**src/rtl/mac_pkg.sv**
```systemverilog
// mac_pkg: shared types, default sizing and helpers for the pipelined MAC.
//   DEF_*            default sizing of mac_pipe
//   K, PROD_W, TREE_W derived widths for the default sizing
//   clog2()          ceiling log2, usable in constant expressions
//   round_shift_sat() requantisation: round half up, arithmetic shift, saturate
package mac_pkg;

  localparam int unsigned DEF_DATA_SIZE     = 8;
  localparam int unsigned DEF_KERNEL_WIDTH  = 3;
  localparam int unsigned DEF_KERNEL_LENGTH = 3;
  localparam int unsigned DEF_ACC_SIZE      = 32;
  localparam int unsigned DEF_SHIFT_W       = 5;

  // Ceiling log2; clog2(1) = 0.
  function automatic int unsigned clog2(input int unsigned v);
    int unsigned r;
    int unsigned x;
    r = 0;
    x = 1;
    while (x < v) begin
      x = x << 1;
      r = r + 1;
    end
    return r;
  endfunction

  localparam int unsigned K      = DEF_KERNEL_WIDTH * DEF_KERNEL_LENGTH;
  localparam int unsigned PROD_W = 2 * DEF_DATA_SIZE;
  localparam int unsigned TREE_W = PROD_W + clog2(K);

  // Requantise an acc_w-bit signed total (sign-extended into 64 bits) down to
  // data_w bits. The 64-bit working width leaves headroom for the rounding
  // add, so acc_w must stay at or below 62.
  function automatic longint round_shift_sat(input longint      total,
                                             input int unsigned acc_w,
                                             input int unsigned shift,
                                             input int unsigned data_w);
    int unsigned s;
    longint      v;
    longint      hi;
    longint      lo;
    s = (shift > acc_w - 1) ? acc_w - 1 : shift;
    v = total;
    if (s > 0) begin
      v = v + (64'sd1 <<< (s - 1));
    end
    v  = v >>> s;
    hi = (64'sd1 <<< (data_w - 1)) - 64'sd1;
    lo = -(64'sd1 <<< (data_w - 1));
    if (v > hi) begin
      v = hi;
    end else if (v < lo) begin
      v = lo;
    end
    return v;
  endfunction

endpackage

```
**src/rtl/mac_adder_tree.sv**
```systemverilog
// mac_adder_tree: combinational balanced signed reduction of N IN_W-bit terms.
//   terms  in   N*IN_W   packed signed terms, term i at [i*IN_W +: IN_W]
//   sum_c  out  OUT_W    signed sum (combinational)
// Leaves are padded with zeros up to the next power of two; node i sums
// nodes 2i+1 and 2i+2, so node 0 is the root.
module mac_adder_tree
  import mac_pkg::*;
#(
  parameter int unsigned N     = K,
  parameter int unsigned IN_W  = PROD_W,
  parameter int unsigned OUT_W = TREE_W
) (
  input  logic [N*IN_W-1:0]       terms,
  output logic signed [OUT_W-1:0] sum_c
);

  localparam int unsigned LVL   = clog2(N);
  localparam int unsigned LEAVES = 32'd1 << LVL;
  localparam int unsigned NODES  = 2 * LEAVES - 1;

  logic signed [OUT_W-1:0] node [NODES];

  // Leaf load then bottom-up pairwise reduction.
  always_comb begin
    for (int i = 0; i < int'(NODES); i++) begin
      node[i] = '0;
    end
    for (int i = 0; i < int'(N); i++) begin
      node[int'(LEAVES) - 1 + i] = OUT_W'($signed(terms[i*IN_W +: IN_W]));
    end
    for (int i = int'(LEAVES) - 2; i >= 0; i--) begin
      node[i] = node[2*i + 1] + node[2*i + 2];
    end
  end

  assign sum_c = node[0];

endmodule

```
**src/rtl/mac_pipe.sv**
```systemverilog
// mac_pipe: pipelined multiply-accumulate with bias, channel accumulation
// and requantisation to DATA_SIZE bits.
//   clk, rst             clock, asynchronous active-high reset
//   in_valid/in_ready    input beat handshake (in_ready is combinational
//                        from out_ready)
//   in_first/in_last     burst delimiters; first loads bias, last emits
//   kernel_in, map_in    K packed signed elements each
//   bias                 signed bias, used on first beats
//   shift                requantisation shift, used on last beats
//   out_valid/out_ready  result handshake
//   mac_out              signed requantised result
// Build option: define MAC_RELU_EN to clamp negative results to zero.
module mac_pipe
  import mac_pkg::*;
#(
  parameter int unsigned DATA_SIZE     = DEF_DATA_SIZE,
  parameter int unsigned KERNEL_WIDTH  = DEF_KERNEL_WIDTH,
  parameter int unsigned KERNEL_LENGTH = DEF_KERNEL_LENGTH,
  parameter int unsigned ACC_SIZE      = DEF_ACC_SIZE,
  parameter int unsigned SHIFT_W       = DEF_SHIFT_W
) (
  input  logic                                           clk,
  input  logic                                           rst,
  input  logic                                           in_valid,
  output logic                                           in_ready,
  input  logic                                           in_first,
  input  logic                                           in_last,
  input  logic [DATA_SIZE*KERNEL_WIDTH*KERNEL_LENGTH-1:0] kernel_in,
  input  logic [DATA_SIZE*KERNEL_WIDTH*KERNEL_LENGTH-1:0] map_in,
  input  logic signed [ACC_SIZE-1:0]                     bias,
  input  logic [SHIFT_W-1:0]                             shift,
  output logic                                           out_valid,
  input  logic                                           out_ready,
  output logic signed [DATA_SIZE-1:0]                    mac_out
);

  localparam int unsigned KN = KERNEL_WIDTH * KERNEL_LENGTH;
  localparam int unsigned PW = 2 * DATA_SIZE;
  localparam int unsigned TW = PW + clog2(KN);

  logic en_c;

  logic [KN*PW-1:0]        prod_c;
  logic signed [TW-1:0]    tree_sum_c;
  logic signed [ACC_SIZE-1:0] base_c;
  logic signed [ACC_SIZE-1:0] total_c;
  logic signed [DATA_SIZE-1:0] rq_c;

  // Stage 1: products and sideband.
  logic                       s1_valid;
  logic                       s1_first;
  logic                       s1_last;
  logic signed [ACC_SIZE-1:0] s1_bias;
  logic [SHIFT_W-1:0]         s1_shift;
  logic [KN*PW-1:0]           s1_prod;

  // Stage 2: reduced sum and sideband.
  logic                       s2_valid;
  logic                       s2_first;
  logic                       s2_last;
  logic signed [ACC_SIZE-1:0] s2_bias;
  logic [SHIFT_W-1:0]         s2_shift;
  logic signed [ACC_SIZE-1:0] s2_sum;

  logic signed [ACC_SIZE-1:0] acc;

  // Whole pipe advances together; only a held, unaccepted result stalls it.
  assign en_c     = !out_valid || out_ready;
  assign in_ready = en_c;

  // Elementwise signed products at full 2*DATA_SIZE width.
  always_comb begin
    prod_c = '0;
    for (int i = 0; i < int'(KN); i++) begin
      prod_c[i*PW +: PW] = PW'($signed(kernel_in[i*DATA_SIZE +: DATA_SIZE]))
                         * PW'($signed(map_in[i*DATA_SIZE +: DATA_SIZE]));
    end
  end

  mac_adder_tree #(
    .N     (KN),
    .IN_W  (PW),
    .OUT_W (TW)
  ) u_tree (
    .terms (s1_prod),
    .sum_c (tree_sum_c)
  );

  // Accumulate (wrapping) and requantise the running total.
  always_comb begin
    base_c  = s2_first ? s2_bias : acc;
    total_c = base_c + s2_sum;
    rq_c    = DATA_SIZE'(round_shift_sat(64'(total_c), ACC_SIZE,
                                         32'(s2_shift), DATA_SIZE));
`ifdef MAC_RELU_EN
    if (rq_c[DATA_SIZE-1]) begin
      rq_c = '0;
    end
`endif
  end

  // Pipeline registers; everything holds while en_c is low.
  always_ff @(posedge clk or posedge rst) begin
    if (rst) begin
      s1_valid  <= 1'b0;
      s1_first  <= 1'b0;
      s1_last   <= 1'b0;
      s1_bias   <= '0;
      s1_shift  <= '0;
      s1_prod   <= '0;
      s2_valid  <= 1'b0;
      s2_first  <= 1'b0;
      s2_last   <= 1'b0;
      s2_bias   <= '0;
      s2_shift  <= '0;
      s2_sum    <= '0;
      acc       <= '0;
      out_valid <= 1'b0;
      mac_out   <= '0;
    end else if (en_c) begin
      s1_valid <= in_valid;
      s1_first <= in_first;
      s1_last  <= in_last;
      s1_bias  <= bias;
      s1_shift <= shift;
      s1_prod  <= prod_c;

      s2_valid <= s1_valid;
      s2_first <= s1_first;
      s2_last  <= s1_last;
      s2_bias  <= s1_bias;
      s2_shift <= s1_shift;
      s2_sum   <= ACC_SIZE'(tree_sum_c);

      if (s2_valid) begin
        acc <= total_c;
      end
      // With en_c high any held result is being accepted this cycle.
      if (s2_valid && s2_last) begin
        out_valid <= 1'b1;
        mac_out   <= rq_c;
      end else begin
        out_valid <= 1'b0;
      end
    end
  end

endmodule

```
**config.mk**
```make
export PLATFORM = asap7
export DESIGN_NAME = mac_pipe
export DESIGN_NICKNAME = d
export VERILOG_FILES = /design/src/rtl/mac_pkg.sv /design/src/rtl/mac_adder_tree.sv /design/src/rtl/mac_pipe.sv
export SDC_FILE = /design/constraint.sdc
export NUM_CORES = 2
export LEC_CHECK = 0
export BUFFER_PORTS_ARGS = -buffer_cell BUFx4_ASAP7_75t_R
export CAP_MARGIN = 20
export CORE_ASPECT_RATIO = 1.4
export CORE_MARGIN = 2.5
export CORE_UTILIZATION = 51
export CORNER = TC
export DETAILED_ROUTE_END_ITERATION = 6
export PLACE_DENSITY = 0.7
export SLEW_MARGIN = 40
export SYNTH_ARGS = -nofsm -noshare
export SYNTH_HDL_FRONTEND = slang
export SYNTH_SLANG_ARGS = --single-unit
```
**constraint.sdc**
```tcl
# times in ps, capacitances in fF
create_clock -name clk -period 1210 [get_ports clk]
set_input_delay 60.5 -clock clk [delete_from_list [all_inputs] [get_ports clk]]
set_output_delay 60.5 -clock clk [all_outputs]
set_load 3 [all_outputs]
```
==> results.tsv <==
metric	value	unit
status	completed	
rsz0062_at_grt	false	
synth.distinct_cells	51	
skew	8.021	ps
wire_per_inst	2.366	um
dpl_cell_area	692.8	um2
drtPass1Iterations	5	
critPathMaxStageDelay	83	ps
drive_above_1_share	37.60	%
wl_m4	1.059	mm
startpoint_type	flop	
area_delta_synth_final	5.836	%
setup-violations-final	0	
timing.fmax	908.3	MHz
fin_util	54.35	%
netlist_area	669.6	um2
hold_violations	0	
numCtsBuffers	18	
crit_fanout	5	
clock_sinks	285	
cts_tree	built	
core-area	0.001304	mm2
totalWireLength	14.53	mm
critPathBufInv	4	
worstPathRequired	1280	ps
synth_top_area_share	16.22	%
htreeDepth	1	
timing.final.crit_share	90.99	%
vias	45260	
hold_buffers	34	
synth_flop_cell	DFFASRHQNx1	
cp_top_family	adder cells	
clk_latency	81	ps
rows	158	
synth-async-reset-ratio	100.0	%
yosys_warnings	1	
worst_pin_slew	181.5	ps
dieArea	0.001705	mm2
synthTopCellsByCount	902 x INVx1, 686 x AND2x2, 532 x FAx1	
die_width	35.62	um
crit_slowest_cell	FAx1	
grt_pass1_wl	22.85	mm
io_buffers	196	
start_util	51.35	%
cts-resized-gates	0	
hold_class	input pin to asynchronous set/reset pin	
clk_pin_slew	17	ps
yosys-top-cells-area	FAx1 16%, DFFASRHQNx1 16%, XNOR2x2 10%	
drc	0	
yosysMostFrequentCell	INVx1	
synth_seq_cells	285	
slew_viol_final	0	
crit_path_frequent_cell	MAJx2	
relSlewSlack	43.29	%
post-cts-setup-buffers	0	
synth.avg_cell_area	0.1221	um2
yosysSeqAreaShare	16.14	%
viasPerCell	7.370	
grt_max_degree	85	
fin_area	708.7	um2
grt_pass1_vias	43620	
globalRouteOverflowTotal	0	
wl_m2	4.579	mm
antenna_left	0	
ios	197	
arrival	1171	ps
worst_setup_path_end_kind	flop	
grtUsageTotal	10.20	%
insertedDiodeCount	0	
fin_nets	6456	
dr_wl_m3	8.268	mm
die_h	47.87	um
syn_inst	5482	
drt-initial-drc-count	1061	
gp_congestion	0.6354	
root_buffer	BUFx16f	
drv_cap	0	
cts_buffer_depth	3	
crit_type	flop to flop	
synth_top_area_cell	FAx1	
dpl.hpwl	12.11	mm
finalCriticalPeriod	1101	ps
finalSetupTns	0	ps
-- per-layer routing --
metal / global-route usage (%) / share of wire (%)
M2: 20.09 / 32
M3: 24.25 / 57
M4: 1.758 / 7.3
M5: 2.746 / 4.2
M6: 0 / 0.083
M7: 0 / 0
-- tightest hold or removal path, stage by stage --
cell   delay (ps)
BUFx2          15
BUFx4          26
INVx4          18
-- worst paths after layout --
check,startpoint,to,slack [ps],cells past startpoint
worst max-delay path,s1_prod[96],s2_sum[18],109,29
worst max register to register,s1_prod[96],s2_sum[18],109,29
max in group asynchronous,rst,s1_prod[38],958,6
worst min register to register,s1_bias[29],s2_bias[29],57,1
min in group clk,bias[16],s1_bias[16],13,2
worst min-delay path,rst,s1_shift[0],10,3
-- flip-flops by register name (all words and copies together), names as in the netlist --
register	count
s1_prod	144
acc	32
s1_bias	32
s2_bias	32
s2_sum	20
mac_out	8
s1_shift	5
s2_shift	5
out_valid	1
s1_first	1
s1_last	1
s1_valid	1
s2_first	1
s2_last	1
s2_valid	1
-- cell families after synthesis --
group / count (synthesis) / synth area share (%)
buffers and inverters: 1221 / 9.485
adders and majority gates: 756 / 20.61
other: 1 / 0.006532
DFF: 285 / 16.14
AOI/OAI and AO/OA: 897 / 16.32
and+or+nand+nor: 1755 / 23.85
xor gates and xnor gates: 567 / 13.59
-- cells in the final DEF, fill, tap and decap left out, types with 18 or more instances in the layout --
cell,netlist,layout
INVx1,902,899
AND2x2,686,686
FAx1,532,532
XNOR2x2,420,420
NAND2x1,332,332
DFFASRHQNx1,285,285
TIEHIx1,1,285
AO21x1,282,282
MAJx2,224,224
NOR2x1,216,216
BUFx4,0,196
XOR2x2,142,142
AND3x1,142,142
OA21x2,137,137
AND4x1,117,117
AOI21x1,116,116
OR3x1,78,78
OA211x2,75,75
OR2x2,68,68
OAI21x1,58,58
OR4x1,56,56
AOI211x1,36,36
BUFx2,298,35
AO211x2,34,34
AO221x1,31,31
AO32x1,21,21
OA31x2,21,21
BUFx24,0,21
AO31x2,20,20
NOR3x1,19,19
BUFx3,15,19
AOI221x1,18,18
-- through the flow --
step	std cells	worst slack [ps]	hold slack (ps)
after floorplan	5766	161.9	54.76
after global placement	6065	127.5	57.55
after detailed placement	6066	117.8	58.71
after CTS	6128	113.6	0.1636
after global routing	6141	77.51	4.504
final	6141	109.0	10.19
-- final cells by class --
type                       instances  area (um2)
tie                              285       12.47
fill                            6978       595.2
clock buffer                      20       8.136
tap                              396       11.55
clock inverter                     8      0.9040
inverter                         903       39.61
sequential                       285       108.0
timing repair buffer             269       29.96
multi-input combinational       3975       498.0
Power is not shown: default switching activity piles up to over one toggle a cycle in this logic, so the estimate is an artifact.
